`src/rtl/mux_pkg.sv`:
```
// Shared encodings and helpers for the stream multiplexer/arbiter family.
package mux_pkg;

  localparam logic MODE_FIXED = 1'b0;
  localparam logic MODE_RR    = 1'b1;

  // A 2-input mux still needs a 1-bit select field.
  function automatic int sel_width(input int n);
    return (n <= 2) ? 1 : $clog2(n);
  endfunction

endpackage

```
`src/rtl/rr_picker.sv`:
```
// Combinational round-robin picker: rotate the requests so the pointer sits at
// bit 0, take the first set bit, then map that offset back to a channel index.
module rr_picker #(
  parameter int N  = 4,
  parameter int PW = 2
) (
  input  logic [N-1:0]  req_i,
  input  logic [PW-1:0] ptr_i,
  output logic [N-1:0]  grant_o,
  output logic [PW-1:0] idx_o
);

  logic [PW-1:0] base_s;
  logic [N-1:0]  rot_s;
  logic [PW-1:0] off_s;
  logic [PW:0]   sum_s;
  logic [PW:0]   wrap_s;

  // Rotate, find first requester at or after the pointer, un-rotate.
  always_comb begin
    if ({1'b0, ptr_i} < (PW+1)'(N)) begin
      base_s = ptr_i;
    end else begin
      base_s = '0;
    end
    // The doubled vector makes the rotation correct for non-power-of-2 N.
    rot_s = N'({req_i, req_i} >> base_s);
    off_s = '0;
    for (int k = N-1; k >= 0; k--) begin
      if (rot_s[k]) begin
        off_s = PW'(k);
      end else begin
        off_s = off_s;
      end
    end
    sum_s = {1'b0, base_s} + {1'b0, off_s};
    if (sum_s >= (PW+1)'(N)) begin
      wrap_s = sum_s - (PW+1)'(N);
    end else begin
      wrap_s = sum_s;
    end
    idx_o = PW'(wrap_s);
    if (|rot_s) begin
      grant_o = {{(N-1){1'b0}}, 1'b1} << idx_o;
    end else begin
      grant_o = '0;
    end
  end

endmodule

```
`src/rtl/stream_mux_arb.sv`:
```
// N-channel valid/ready stream mux with fixed-select or round-robin arbitration
// feeding a single registered output stage.
module stream_mux_arb
  import mux_pkg::*;
#(
  parameter  int WIDTH    = 5,
  parameter  int CHANNELS = 4,
  localparam int SELW     = sel_width(CHANNELS)
) (
  input  logic                      clk,
  input  logic                      reset,
  input  logic [CHANNELS*WIDTH-1:0] in_data,
  input  logic [CHANNELS-1:0]       in_valid,
  output logic [CHANNELS-1:0]       in_ready,
  input  logic                      mode,
  input  logic [SELW-1:0]           sel,
  output logic [WIDTH-1:0]          out_data,
  output logic [SELW-1:0]           out_chan,
  output logic                      out_valid,
  input  logic                      out_ready
);

  logic [CHANNELS-1:0] rr_grant_s;
  logic [CHANNELS-1:0] fix_grant_s;
  logic [CHANNELS-1:0] grant_s;
  logic [SELW-1:0]     rr_idx_s;
  logic [SELW-1:0]     grant_idx_s;
  logic                space_s;
  logic                xfer_s;
  logic [WIDTH-1:0]    word_s;

  logic [WIDTH-1:0]    out_data_q, out_data_d;
  logic [SELW-1:0]     out_chan_q, out_chan_d;
  logic                out_valid_q, out_valid_d;
  logic [SELW-1:0]     ptr_q, ptr_d;

  rr_picker #(
    .N  (CHANNELS),
    .PW (SELW)
  ) u_rr_picker (
    .req_i   (in_valid),
    .ptr_i   (ptr_q),
    .grant_o (rr_grant_s),
    .idx_o   (rr_idx_s)
  );

  // Grant selection, handshake and granted-word mux.
  always_comb begin
    fix_grant_s = '0;
    if ({1'b0, sel} < (SELW+1)'(CHANNELS)) begin
      fix_grant_s[sel] = in_valid[sel];
    end else begin
      fix_grant_s = '0;
    end
    case (mode)
      MODE_FIXED: begin
        grant_s     = fix_grant_s;
        grant_idx_s = sel;
      end
      MODE_RR: begin
        grant_s     = rr_grant_s;
        grant_idx_s = rr_idx_s;
      end
      default: begin
        grant_s     = '0;
        grant_idx_s = '0;
      end
    endcase
    space_s  = ~out_valid_q | out_ready;
    in_ready = grant_s & {CHANNELS{space_s & ~reset}};
    xfer_s   = |(in_valid & in_ready);
    // Grant is one-hot or zero, so an AND-OR mux is sufficient.
    word_s = '0;
    for (int i = 0; i < CHANNELS; i++) begin
      word_s = word_s | ({WIDTH{grant_s[i]}} & in_data[i*WIDTH +: WIDTH]);
    end
  end

  // Next state of the output register and round-robin pointer.
  always_comb begin
    out_data_d  = out_data_q;
    out_chan_d  = out_chan_q;
    out_valid_d = out_valid_q;
    ptr_d       = ptr_q;
    if (xfer_s) begin
      out_data_d  = word_s;
      out_chan_d  = grant_idx_s;
      out_valid_d = 1'b1;
      if (mode == MODE_RR) begin
        ptr_d = (grant_idx_s == SELW'(CHANNELS-1)) ? '0 : grant_idx_s + SELW'(1);
      end else begin
        ptr_d = ptr_q;
      end
    end else if (out_ready) begin
      out_valid_d = 1'b0;
    end else begin
      out_valid_d = out_valid_q;
    end
  end

  // State registers with synchronous reset.
  always_ff @(posedge clk) begin
    if (reset) begin
      out_data_q  <= '0;
      out_chan_q  <= '0;
      out_valid_q <= 1'b0;
      ptr_q       <= '0;
    end else begin
      out_data_q  <= out_data_d;
      out_chan_q  <= out_chan_d;
      out_valid_q <= out_valid_d;
      ptr_q       <= ptr_d;
    end
  end

  assign out_data  = out_data_q;
  assign out_chan  = out_chan_q;
  assign out_valid = out_valid_q;

endmodule

```
`config.mk`:
```
export PLATFORM = ihp-sg13g2
export DESIGN_NAME = stream_mux_arb
export DESIGN_NICKNAME = d
export VERILOG_FILES = /design/src/rtl/mux_pkg.sv /design/src/rtl/rr_picker.sv /design/src/rtl/stream_mux_arb.sv
export SDC_FILE = /design/constraint.sdc
export NUM_CORES = 1
export LEC_CHECK = 0
export BUFFER_PORTS_ARGS = -buffer_cell sg13g2_buf_2
export CAP_MARGIN = 25
export CORE_AREA = 25 25 88 91
export DETAILED_ROUTE_END_ITERATION = 8
export DIE_AREA = 0 0 113 116
export GPL_TIMING_DRIVEN = 0
export PLACE_DENSITY = 0.68
export SLEW_MARGIN = 0
export SYNTH_ARGS = -nofsm -noshare
export SYNTH_HDL_FRONTEND = slang
export SYNTH_SLANG_ARGS = --single-unit
```
`constraint.sdc`:
```
create_clock -name clk -period 2.6 [get_ports clk]
set_clock_uncertainty 0.05 [all_clocks]
set_input_delay 0.13 -clock clk [delete_from_list [all_inputs] [get_ports clk]]
set_output_delay 0.13 -clock clk [all_outputs]
set_load 0.03 [all_outputs]
```
---- Word level (Yosys, flattened, before mapping) ----
Index checks and enable logic that the tools add are counted.
storage, ports and cells
  bits of input ports ..................... 30
  bits in registers ....................... 10
  output and inout port bits .............. 12
operators by class
  bitwise gates (word level) .............. 15
  shifts and indexed selects .............. 2
  reduce and logical (&&, ||, !) cells .... 5
  eq/ne operators ......................... 1
  add/subtract/negate cells ............... 3
  multiplexer cells ....................... 15
  order comparisons ....................... 3
operators with widths
  operator             number
  $and 5x5->5          4
  $or 5x5->5           3
  $and 4x4->4          3
  $mux 2               6
  $pmux 4 s2           1
  $reduce_or 4->1      2
  $shr 8x2->4          1
  $mux 1               4
  $mux 4               1
  $pmux 2 s2           1
  $shl 1x2->4 const A  1
  $add 2x2->3          1
  $ge 3x3->1 const B   1
  $lt 2x3->1 const B   1
  $not 1->1            3
  $add 2x1->2 const B  1
  $bmux 1 s2           1
  $demux 1 s2          1
  $eq 2x2->1 const B   1
  $ge 2x1->1 const B   1
  $reduce_and 2->1     1
  $reduce_bool 2->1    1
  $sub 2x1->2 const B  1
  $and 1x1->1          1
  2 further kinds      2

---- Depth between registers and ports, before layout ----
Gate-level depths: netlist (run 1).
  word-level depth ........................ 15
  depth in mapped cells ................... 8
  mapped depth without buffers ............ 6

---- Cells and area by module ----
Synthesis (run 1) repeated with hierarchy kept, for this count alone.
unflattened totals
  cell total of the unflattened synthesis .. 125
  area, all modules ....................... 1,681.5 um2
by module, submodules not included
  module          cells each  area an instance (um2)  times used
  stream_mux_arb  89          1,351.3                 1
  rr_picker       36          330.2                   1

---- Worst setup path before layout (run 1) ----
Ideal clock, no wire load.
  path type ............................... register to register
  from .................................... register ptr_q[1]
  to ...................................... register out_chan_q[1], in the netlist out_chan[1]
  stages on the path, launching flop included .. 8
  arrival ................................. 1,114 ps
  setup time .............................. 136 ps
  period minus slack after synthesis ...... 1,299 ps
  data required time ...................... 2,414 ps
  setup slack ............................. 1,301 ps
  path through ............................ dfrbpq_1 > buf_8 > nor2b_1 > o21ai_1 > and4_1 > a21o_1 > nor2b_1 > nor4_1
on the way
  cells in the longest elaborated chain, start to end .. 14
ends and longest elaborated chain
  item                                              RTL line                          RTL
  start, declared                                   stream_mux_arb.sv:35              logic [SELW-1:0] ptr_q, ptr_d;
  start signal, assigned                            stream_mux_arb.sv:112             ptr_q <= ptr_d;
  $shr 8x2->4                                       rr_picker.sv:27                   rot_s = N'({req_i, req_i} >> base_s);
  $mux 2 (4 in a row)                               rr_picker.sv:30                   if (rot_s[k]) begin
  $add 2x2->3                                       rr_picker.sv:36                   sum_s = {1'b0, base_s} + {1'b0, off_s};
  $ge 3x3->1 / $sub 2x1->2 (equally long branches)  rr_picker.sv:37, rr_picker.sv:38
  $mux 2                                            rr_picker.sv:37                   if (sum_s >= (PW+1)'(N)) begin
  $shl 1x2->4                                       rr_picker.sv:44                   grant_o = {{(N-1){1'b0}}, 1'b1} << idx_o;
  $mux 4 *                                          rr_picker.sv:43                   if (|rot_s) begin
  $pmux 4 s2 *                                      stream_mux_arb.sv:55              case (mode)
  $and 4x4->4 *                                     stream_mux_arb.sv:70              in_ready = grant_s & {CHANNELS{space_s & ~reset}};
  via in_ready[1]                                   stream_mux_arb.sv:14              output logic [CHANNELS-1:0] in_ready,
  $and 4x4->4 *                                     stream_mux_arb.sv:71              xfer_s = |(in_valid & in_ready);
  $reduce_or 4->1 *                                 stream_mux_arb.sv:71
  end signal, assigned                              stream_mux_arb.sv:110             out_chan_q <= out_chan_d;
  end, declared                                     stream_mux_arb.sv:33              logic [SELW-1:0] out_chan_q, out_chan_d;
Mark *: on every way through the listed nets, which the timed path passes. The rest lies on a longest branch.
A chain may end at the register's enable or synchronous reset.

---- Final worst setup path (run 1) ----
  from .................................... register ptr_q[1]
  to ...................................... output port in_ready[3]
on the way
  cells in the longest elaborated chain, start to end .. 12
ends and longest elaborated chain
  item                                              RTL line
  $shr 8x2->4                                       rr_picker.sv:27
  $mux 2 (4 in a row)                               rr_picker.sv:30
  $add 2x2->3                                       rr_picker.sv:36
  $ge 3x3->1 / $sub 2x1->2 (equally long branches)  rr_picker.sv:37, rr_picker.sv:38
  $mux 2                                            rr_picker.sv:37
  $shl 1x2->4                                       rr_picker.sv:44
  $mux 4 *                                          rr_picker.sv:43
  $pmux 4 s2 *                                      stream_mux_arb.sv:55
  $and 4x4->4 *                                     stream_mux_arb.sv:70
  end, declared                                     stream_mux_arb.sv:14
Every way passes the cells marked *; elsewhere a longest branch is shown, timed or not.

==> qor.json, run 1 <==
{
  "timing.hold.worst.class": {"value": "primary input to flop"},
  "floorplan.initialDensity": {"value": 0.423},
  "max-clock-path-buffers": {"value": 2},
  "synthFlopType": {"value": "sg13g2_dfrbpq_1"},
  "grt_overflow_total": {"value": 0},
  "synth.ff_latch_count": {"value": 10},
  "power.static_leakage": {"value": 121, "unit": "nW"},
  "number_of_max_fanout_violations_in_the_final_report": {"value": 0},
  "rsz0062_at_grt": {"value": "false"},
  "final.setup.worst_slack": {"value": 0.851, "unit": "ns"},
  "fmax": {"value": 0.572, "unit": "GHz"},
  "cts-hold-fix-buffers": {"value": 0},
  "yosys_top_cell_area_share": {"value": 0.289},
  "synth.top_cells.by_area": {"value": "sg13g2_dfrbpq_1 29%, sg13g2_a22oi_1 8.3%, sg13g2_mux2_1 7.5%"},
  "final_antenna_net_count": {"value": 0},
  "cts_made_buffers": {"value": 3},
  "clkLatencyLatePin": {"value": 0.16, "unit": "ns"},
  "viasPerCell": {"value": 5.85},
  "final_max_slew_viol_count": {"value": 0},
  "tritoncts": {"value": "built"},
  "final_wirelength": {"value": 4.53, "unit": "mm"},
  "taps": {"value": 0},
  "cts_repair_resize_count": {"value": 0},
  "die_x": {"value": 113, "unit": "um"},
  "crit_type": {"value": "flop to output port"},
  "grt_start_max_net_pins": {"value": 9},
  "worst-endpoint-required": {"value": 2.42, "unit": "ns"},
  "clock-root-buffer": {"value": "sg13g2_buf_2"},
  "cp-end-kind": {"value": "output port"},
  "synth.yosys.seq_area_share": {"value": 0.289},
  "postSynthAreaPerCell": {"value": 13.1, "unit": "um2"},
  "final_hold_viol_count": {"value": 0},
  "final.period_utilization": {"value": 0.673},
  "area_growth_syn_to_layout": {"value": 30.0, "unit": "%"},
  "power_per_cell_area": {"value": 184, "unit": "mW/mm2"},
  "detailedPlacementHpwl": {"value": 3.86, "unit": "mm"},
  "drc_errors": {"value": 0},
  "timing.setup.tns": {"value": 0, "unit": "ns"},
  "number_of_global_route_vias_before_repair": {"value": 1091},
  "floorplan.die_area": {"value": 0.0131, "unit": "mm2"},
  "layout_min_cycle_time": {"value": 1.75, "unit": "ns"},
  "timing.critical_path.from_type": {"value": "flop"},
  "die_h": {"value": 116, "unit": "um"},
  "cts_post_setup_buffers_inserted": {"value": 0},
  "timing.critical_path.slowest_cell_delay": {"value": 0.33, "unit": "ns"},
  "grt_pass1_wl": {"value": 6.71, "unit": "mm"},
  "route.vias.total": {"value": 1099},
  "result_of_the_run": {"value": "complete, no violations"},
  "wire_per_inst": {"value": 24.1, "unit": "um"},
  "place_ws": {"value": 0.971, "unit": "ns"},
  "final_nets": {"value": 220},
  "post_synth_inst_count": {"value": 129},
  "tightestPinTransition": {"value": 0.490, "unit": "ns"},
  "drt_first_iter_violations": {"value": 102},
  "synth_area": {"value": 0.00169, "unit": "mm2"},
  "netlist-cell-type-count": {"value": 28},
  "path_max_fanout": {"value": 8},
  "maxSlewHeadroom": {"value": 0.805},
  "power.ir.vdd_worst": {"value": 1.96, "unit": "mV"},
  "arr_time_crit_path": {"value": 1.57, "unit": "ns"},
  "worstPathCellList": {"value": "buf_8 -> buf_1 -> nor2b_1 -> o21ai_1 -> nand4_1 -> o21ai_1 -> nor2b_1 -> buf_2"},
  "synth_most_common_cell": {"value": "sg13g2_a22oi_1"},
  "yosys_warnings": {"value": 1},
  "gp_congestion": {"value": 0.578},
  "port-buffer-count": {"value": 41},
  "core.rowCount": {"value": 17},
  "max-cap-violations": {"value": 0},
  "clk_transition_reported_paths": {"value": 0.06, "unit": "ns"},
  "setup_viol": {"value": 0},
  "core_area": {"value": 0.00401, "unit": "mm2"},
  "antenna_found_initial": {"value": 0},
  "detail_route.first_pass.iterations": {"value": 4},
  "yosysTopAreaCell": {"value": "sg13g2_dfrbpq_1"},
  "cp_slowest_cell": {"value": "sg13g2_o21ai_1"},
  "cts_max_level": {"value": 1},
  "boundaryPins": {"value": 42},
  "drive_gt1_frac": {"value": 0.255},
  "cts_sinks": {"value": 10},
  "post_synth_most_frequent_cells": {"value": "13 x sg13g2_a22oi_1, 11 x sg13g2_a21oi_1, 11 x sg13g2_nor2_1"},
  "track_usage": {"value": 0.0462},
  "diodes": {"value": 0}
}
-- critical path, delay by kind of cell (launching register included) --
kind            cells  cell delay (ns)
flops               1             0.21
buf+inv             3             0.35
simple gates        3             0.38
compound gates      2             0.47
-- state kept, by name, indices dropped and copies added, names as in the netlist --
name / cells
out_chan: 2
out_valid: 1
ptr_q: 2
out_data: 5
-- path summary, 6_finish.rpt --
kind | from | end | slack, ns | depth (start not counted)
setup / recovery | ptr_q[1] | in_ready[3] | 0.85 | 8
hold / removal | in_data[15] | out_data[0] | 0.13 | 3
setup reg to reg | ptr_q[1] | out_data[4] | 1.01 | 8
hold reg to reg | out_data[0] | out_data[0] | 0.26 | 2
-- power breakdown --
group | internal [mW] | switching, mW
clock | 0.0230 | 0.0320
sequential | 0.222 | 0.00415
combinational | 0.0569 | 0.0679
-- through the flow --
step           total power, mW   util  area [um2]  hold WS (ns)  cells
2_1_floorplan            0.308      -        1760         0.205    138
4_1_cts                  0.409  0.549        2200         0.125    188
3_3_place_gp             0.349  0.532        2130         0.242    179
3_5_place_dp             0.354  0.543        2180         0.244    185
5_1_grt                  0.427  0.549        2200         0.135    188
6_report                 0.406  0.549        2200         0.135    188
-- cells by family (layout without fill, tap and decap cells) --
kind of cell / Yosys count / in the layout / synth area share
AO/OA/AOI/OAI: 38 / 38 / 0.240
XOR/XNOR: 1 / 1 / 0.00857
buffers and inverters: 17 / 67 / 0.0953
flip-flops: 10 / 10 / 0.289
multiplexers: 7 / 7 / 0.0750
other: 1 / 10 / 0.00428
AND/OR/NAND/NOR: 55 / 55 / 0.288
-- cell usage in the layout, fill, tap and decap left out, types with 2 or more instances in the layout --
master,count
sg13g2_nand2b_1,4
sg13g2_inv_1,10
sg13g2_or2_1,3
sg13g2_nor2_1,11
sg13g2_dfrbpq_1,10
sg13g2_mux2_1,7
sg13g2_a221oi_1,5
sg13g2_buf_2,45
sg13g2_nor4_1,3
sg13g2_buf_1,10
sg13g2_o21ai_1,6
sg13g2_nand3_1,3
sg13g2_nor3_1,7
sg13g2_nand2_1,7
sg13g2_a22oi_1,13
sg13g2_nor2b_1,10
sg13g2_a21o_1,3
sg13g2_a21oi_1,11
sg13g2_and2_1,2
sg13g2_tiehi,10
-- layout make-up --
type	instances	area (um2)
Buffer	7	107
Fill cell	250	1810
Inverter	10	54.4
Sequential cell	10	490
Multi-Input combinational cell	101	1040
Timing Repair Buffer	47	415
Tie cell	10	72.6
Clock buffer	3	27.2
-- per-layer routing --
metal | vias to the layer above | track usage | routed length, um
Metal5 | - | 0 | 0
Metal1 | 579 | - | -
Metal3 | 31 | 0.0781 | 2140
Metal4 | 0 | 0 | 167
Metal2 | 489 | 0.109 | 2230
Power figures use the tool's default switching activity.
==> run 2: changes to the inputs <==
- clock period: 2.6 -> 1.7 ns (I/O delays scaled with it)
==> qor.json, run 2 (synthesis results as in run 1) <==
{
  "cts_made_buffers": {"value": 3, "change": "unchanged"},
  "power.static_leakage": {"value": 120, "unit": "nW", "change": "-0.89%"},
  "final_max_slew_viol_count": {"value": 0, "change": "unchanged"},
  "clk_transition_reported_paths": {"value": 0.06, "unit": "ns", "change": "about the same"},
  "die_h": {"value": 116, "unit": "um", "change": "unchanged"},
  "floorplan.die_area": {"value": 0.0131, "unit": "mm2", "change": "unchanged"},
  "core.rowCount": {"value": 17, "change": "unchanged"},
  "detail_route.first_pass.iterations": {"value": 4, "change": "unchanged"},
  "number_of_max_fanout_violations_in_the_final_report": {"value": 0, "change": "unchanged"},
  "tightestPinTransition": {"value": 0.492, "unit": "ns", "change": "+0.00233 ns"},
  "detailedPlacementHpwl": {"value": 3.86, "unit": "mm", "change": "unchanged"},
  "final.hold.worst_slack": {"value": 0.0892, "unit": "ns", "change": "-0.0456 ns"},
  "final_wirelength": {"value": 4.58, "unit": "mm", "change": "+1.1%"},
  "layout_common_cells": {"value": "47 x sg13g2_buf_2, 13 x sg13g2_a22oi_1, 11 x sg13g2_nor2_1, 11 x sg13g2_buf_1, 11 x sg13g2_a21oi_1"},
  "clkLatencyLatePin": {"value": 0.16, "unit": "ns", "change": "about the same"},
  "track_usage": {"value": 0.0462, "change": "unchanged"},
  "metal4_usage": {"value": 0, "change": "unchanged"},
  "layout_commonest_cell": {"value": "sg13g2_buf_2"},
  "power.ir.vdd_worst": {"value": 3.00, "unit": "mV", "change": "+53%"},
  "drt_first_iter_violations": {"value": 108, "change": "+5.9%"},
  "largest_register_ff_count": {"value": 5, "change": "unchanged"},
  "fmax": {"value": 0.633, "unit": "GHz"},
  "gp_congestion": {"value": 0.578, "change": "unchanged"},
  "cts_sinks": {"value": 10, "change": "unchanged"},
  "port-buffer-count": {"value": 41, "change": "unchanged"},
  "grt_pass1_wl": {"value": 6.71, "unit": "mm", "change": "unchanged"},
  "max-clock-path-buffers": {"value": 2, "change": "unchanged"},
  "metal2_usage": {"value": 0.110, "change": "+0.000352"},
  "wire_per_inst": {"value": 24.0, "unit": "um", "change": "-0.51%"},
  "clock-root-buffer": {"value": "sg13g2_buf_2"},
  "grt_util_metal3": {"value": 0.0778, "change": "-0.000280"},
  "number_of_global_route_vias_before_repair": {"value": 1086, "change": "-0.46%"},
  "area_growth_syn_to_layout": {"value": 31.5, "unit": "%"},
  "worst-endpoint-required": {"value": 1.56, "unit": "ns", "change": "-0.86 ns"},
  "floorplan.initialDensity": {"value": 0.423, "change": "unchanged"},
  "layout_min_cycle_time": {"value": 1.58, "unit": "ns"},
  "diodes": {"value": 0, "change": "unchanged"},
  "power_per_cell_area": {"value": 281, "unit": "mW/mm2", "change": "+52%"},
  "timing.hold.worst.class": {"value": "primary input to flop"},
  "drc_errors": {"value": 0, "change": "unchanged"},
  "final.period_utilization": {"value": 0.929},
  "maxSlewHeadroom": {"value": 0.804, "change": "-0.000928"},
  "max-cap-violations": {"value": 0, "change": "unchanged"},
  "arr_time_crit_path": {"value": 1.44, "unit": "ns", "change": "-0.13 ns"},
  "viasPerCell": {"value": 5.72, "change": "-2.2%"},
  "path_max_fanout": {"value": 8, "change": "unchanged"},
  "cts_max_level": {"value": 1, "change": "unchanged"},
  "antenna_found_initial": {"value": 0, "change": "unchanged"},
  "timing.setup.tns": {"value": 0, "unit": "ns", "change": "unchanged"},
  "drive_gt1_frac": {"value": 0.262, "change": "+0.00646"},
  "crit_type": {"value": "flop to output port"},
  "final_antenna_net_count": {"value": 0, "change": "unchanged"},
  "tritoncts": {"value": "built"},
  "grt_busiest_layer": {"value": "Metal2"},
  "route.vias.total": {"value": 1092, "change": "-0.64%"},
  "die_x": {"value": 113, "unit": "um", "change": "unchanged"},
  "setup_viol": {"value": 0, "change": "unchanged"},
  "taps": {"value": 0, "change": "unchanged"},
  "final_nets": {"value": 223, "change": "+1.4%"},
  "cts-hold-fix-buffers": {"value": 0, "change": "unchanged"},
  "timing.critical_path.from_type": {"value": "flop"},
  "grt_overflow_total": {"value": 0, "change": "unchanged"},
  "fin_total_pwr": {"value": 625, "unit": "uW", "change": "+54%"},
  "core_area": {"value": 0.00401, "unit": "mm2", "change": "unchanged"},
  "grt_start_max_net_pins": {"value": 9, "change": "unchanged"},
  "result_of_the_run": {"value": "complete, no violations"},
  "cp-end-kind": {"value": "output port"},
  "rsz0062_at_grt": {"value": "false"},
  "boundaryPins": {"value": 42, "change": "unchanged"},
  "final_hold_viol_count": {"value": 0, "change": "unchanged"}
}
[run 2: cell count changes in the layout (fill, tap and decap cells not counted), sizes merged]
cell / before / now
buf: 57 / 60
[run 2: timing repair]
item	4_1_cts	5_1_grt
setup buffers	1	2
setup endpoints to repair	1	3
gates resized for setup	0	1
pin swaps	1	0
[run 2: layer usage]
| metal | routed length (um) | vias to the layer above | share of wire |
|---|---|---|---|
| Metal5 | 0 | - | 0 |
| Metal4 | 147 | 0 | 0.032 |
| Metal3 | 2120 | 33 | 0.46 |
| Metal2 | 2310 | 474 | 0.50 |
| Metal1 | - | 585 | - |
[run 2: cell type report]
cell class	instances	area, um2
flip-flops and latches	10	490
inverters	10	54.4
repair buffers	50	441
fillers	247	1780
plain buffers	7	107
multi-input cells	101	1040
clock buffers	3	27.2
tie cells	10	72.6
[run 2: per-stage QoR]
stage / std cells / utilization / worst slack (ns) / instance area, um2
2_1_floorplan: 138 / - / 0.401 / 1760
3_3_place_gp: 179 / 0.532 / 0.325 / 2130
3_5_place_dp: 185 / 0.543 / 0.116 / 2180
4_1_cts: 189 / 0.552 / 0.0258 / 2210
5_1_grt: 191 / 0.556 / 0.00773 / 2230
6_report: 191 / 0.556 / 0.120 / 2230
[run 2: path summary, 6_finish.rpt]
path,startpoint,end,slack [ns],cells after the start
worst max register to register,ptr_q[1],out_data[4],0.26,9
worst max-delay path,ptr_q[1],in_ready[1],0.12,8
worst min register to register,out_data[0],out_data[0],0.26,2
worst min-delay path,in_data[15],out_data[0],0.09,3
[run 2: power breakdown]
| part | internal, mW | total, mW | switching [mW] |
|---|---|---|---|
| Sequential | 0.340 | 0.346 | 0.00632 |
| Combinational | 0.0894 | 0.195 | 0.105 |
| Clock | 0.0352 | 0.0845 | 0.0492 |
| Total | 0.464 | 0.625 | 0.161 |
[run 2: worst max-delay path, cell delays in order (launching register included)]
cell and delay (ns):
sg13g2_dfrbpq_1 0.21, sg13g2_buf_8 0.08, sg13g2_buf_2 0.11, sg13g2_nor2b_1 0.05, sg13g2_o21ai_1 0.15, sg13g2_and4_1 0.20
sg13g2_a21o_1 0.20, sg13g2_nor2b_1 0.16, sg13g2_buf_2 0.14
==> run 3: changes to the inputs <==
- CORE_AREA: 25 25 88 91 -> not set
- CORE_MARGIN: not set -> 25
- CORE_UTILIZATION: not set -> 33
- DIE_AREA: 0 0 113 116 -> not set
- PLACE_DENSITY: 0.68 -> 0.53
==> qor.json, run 3 (synthesis results as in run 1) <==
{
  "result_of_the_run": {"value": "complete, no violations"},
  "critical_path.most_common_cell": {"value": "sg13g2_buf_1"},
  "clk_transition_reported_paths": {"value": 0.04, "unit": "ns", "change": "-0.02 ns"},
  "timing.hold.worst.class": {"value": "primary input to flop"},
  "metal4_usage": {"value": 0, "change": "unchanged"},
  "core.rowCount": {"value": 18, "change": "+1"},
  "grt_start_max_net_pins": {"value": 9, "change": "unchanged"},
  "port-buffer-count": {"value": 41, "change": "unchanged"},
  "grt_pass1_wl": {"value": 7.30, "unit": "mm", "change": "+8.8%"},
  "tightestPinTransition": {"value": 0.561, "unit": "ns", "change": "+0.0693 ns"},
  "area_growth_syn_to_layout": {"value": 33.1, "unit": "%"},
  "drt_first_iter_violations": {"value": 90, "change": "-17%"},
  "wirelength_metal2": {"value": 2.60, "unit": "mm", "change": "+12%"},
  "metal2_usage": {"value": 0.107, "change": "-0.00237"},
  "layout_commonest_cell": {"value": "sg13g2_buf_2"},
  "placed_cell_area": {"value": 0.00218, "unit": "mm2", "change": "unchanged"},
  "worst-endpoint-required": {"value": 1.56, "unit": "ns", "change": "about the same"},
  "route.vias.total": {"value": 1073, "change": "-1.7%"},
  "power_per_cell_area": {"value": 294, "unit": "mW/mm2", "change": "+4.8%"},
  "drc_errors": {"value": 0, "change": "unchanged"},
  "power.ir.vdd_worst": {"value": 1.76, "unit": "mV", "change": "-41%"},
  "fin_area": {"value": 0.00226, "unit": "mm2", "change": "+1.2%"},
  "fmax": {"value": 0.617, "unit": "GHz", "change": "-2.6%"},
  "finish.utilization": {"value": 0.467, "change": "-0.0891"},
  "final_hold_viol_count": {"value": 0, "change": "unchanged"},
  "final_nets": {"value": 223, "change": "unchanged"},
  "cts_max_level": {"value": 1, "change": "unchanged"},
  "fin_total_pwr": {"value": 663, "unit": "uW", "change": "+6.1%"},
  "cpLargestDelayFamily": {"value": "buffers and inverters"},
  "boundaryPins": {"value": 42, "change": "unchanged"},
  "largest_register_ff_count": {"value": 5, "change": "unchanged"},
  "maxSlewHeadroom": {"value": 0.776, "change": "-0.0276"},
  "cp.buffers_inverters": {"value": 4, "change": "+1"},
  "taps": {"value": 0, "change": "unchanged"},
  "final_max_slew_viol_count": {"value": 0, "change": "unchanged"},
  "final_wirelength": {"value": 4.76, "unit": "mm", "change": "+3.9%"},
  "grt_util_metal3": {"value": 0.0776, "change": "-0.000199"},
  "metal3RoutedLength": {"value": 2.15, "unit": "mm", "change": "+1.0%"},
  "number_of_max_fanout_violations_in_the_final_report": {"value": 0, "change": "unchanged"},
  "timing.critical_path.from_type": {"value": "flop"},
  "core_area": {"value": 0.00483, "unit": "mm2", "change": "+21%"},
  "cts_made_buffers": {"value": 3, "change": "unchanged"},
  "detail_route.first_pass.iterations": {"value": 4, "change": "unchanged"},
  "antenna_found_initial": {"value": 0, "change": "unchanged"},
  "crit_type": {"value": "flop to output port"},
  "power.static_leakage": {"value": 168, "unit": "nW", "change": "+39%"},
  "drive_gt1_frac": {"value": 0.267, "change": "+0.00524"},
  "gp_congestion": {"value": 0.500, "change": "-13%"},
  "viasPerCell": {"value": 5.62, "change": "-1.7%"},
  "layout_common_cells": {"value": "42 x sg13g2_buf_2, 13 x sg13g2_a22oi_1, 12 x sg13g2_buf_1"},
  "max-cap-violations": {"value": 0, "change": "unchanged"},
  "grt_busiest_layer": {"value": "Metal2"},
  "cts_sinks": {"value": 10, "change": "unchanged"},
  "path_max_fanout": {"value": 8, "change": "unchanged"},
  "grt_overflow_total": {"value": 0, "change": "unchanged"},
  "clock-root-buffer": {"value": "sg13g2_buf_4"},
  "floorplan.initialDensity": {"value": 0.351, "change": "-0.0720"},
  "max-clock-path-buffers": {"value": 2, "change": "unchanged"},
  "detailedPlacementHpwl": {"value": 3.98, "unit": "mm", "change": "+3.1%"},
  "timing.critical_path.slowest_cell_delay": {"value": 0.19, "unit": "ns", "change": "-0.02 ns"},
  "floorplan.die_area": {"value": 0.0148, "unit": "mm2", "change": "+13%"},
  "number_of_global_route_vias_before_repair": {"value": 1137, "change": "+4.7%"},
  "wl_metal4": {"value": 19, "unit": "um", "change": "-87%"},
  "track_usage": {"value": 0.0454, "change": "-0.000758"},
  "tritoncts": {"value": "built"},
  "clkLatencyLatePin": {"value": 0.17, "unit": "ns", "change": "about the same"},
  "worstPathCellList": {"value": "buf_8 -> buf_1 -> nor2b_1 -> o21ai_1 -> nand3_1 -> and2_1 -> buf_1 -> a21oi_1 -> nor2_1 -> buf_2"},
  "die_h": {"value": 122, "unit": "um", "change": "+4.9%"},
  "layout_min_cycle_time": {"value": 1.62, "unit": "ns", "change": "+0.0415 ns"},
  "wire_per_inst": {"value": 24.9, "unit": "um", "change": "+3.9%"},
  "diodes": {"value": 0, "change": "unchanged"},
  "final_antenna_net_count": {"value": 0, "change": "unchanged"},
  "cp-end-kind": {"value": "output port"},
  "final.period_utilization": {"value": 0.954, "change": "+0.0244"},
  "setup_viol": {"value": 0, "change": "unchanged"},
  "arr_time_crit_path": {"value": 1.49, "unit": "ns", "change": "+0.05 ns"},
  "cp_slowest_cell": {"value": "sg13g2_dfrbpq_1"},
  "die_x": {"value": 122, "unit": "um", "change": "+7.7%"}
}
[run 3: cell types whose count changed in the layout (fill, tap and decap cells not counted)]
cell,before,now
sg13g2_buf_2,47,42
sg13g2_a21oi_2,0,1
sg13g2_a21o_2,0,1
sg13g2_a21o_1,3,2
sg13g2_buf_1,11,12
sg13g2_a21oi_1,11,10
sg13g2_buf_4,0,4
[run 3: area by class of cell]
type	count	area (um2)
plain buffers	7	112
clock buffers	3	43.5
fillers	322	2580
inverters	10	54.4
multi-input cells	101	1040
flip-flops and latches	10	490
tie cells	10	72.6
repair buffers	50	439
[run 3: repair_timing]
item	4_1_cts	5_1_grt
resized for setup	0	3
hold buffers	0	0
setup buffers	0	3
endpoints found under the setup margin	0	8
hold endpoints to repair	0	0
[run 3: power by group]
group	internal (mW)	switching, mW
registers	0.341	0.00607
logic	0.0910	0.107
clock network	0.0648	0.0533
[run 3: metrics by stage]
stage | std cells | TNS, ns | hold slack [ns] | setup WS, ns
2_1_floorplan | 138 | 0 | 0.160 | 0.401
3_3_place_gp | 179 | 0 | 0.247 | 0.294
3_5_place_dp | 185 | 0 | 0.254 | 0.0949
4_1_cts | 188 | 0 | 0.0738 | 0.00129
5_1_grt | 191 | -0.0226 | 0.0816 | -0.0226
6_report | 191 | 0 | 0.0751 | 0.0786
[run 3: layer usage]
layer   share of wire  vias up
Metal1              -      583
Metal3           0.45       10
Metal4         0.0040        0
Metal5              0        -
Metal2           0.55      480
[run 3: worst reg2reg max path, delay by kind of cell (launching register included)]
family | cells | stage delay, ns
compound gates | 4 | 0.56
buf+inv | 3 | 0.36
simple gates | 2 | 0.20
flops | 1 | 0.19
[run 3: final timing paths]
path | from | endpoint | slack [ns] | cells past startpoint
max | ptr_q[1] | in_ready[2] | 0.08 | 10
min | out_ready | out_valid | 0.08 | 3
max reg2reg | ptr_q[1] | out_data[2] | 0.20 | 9
min reg2reg | out_data[4] | out_data[4] | 0.26 | 2
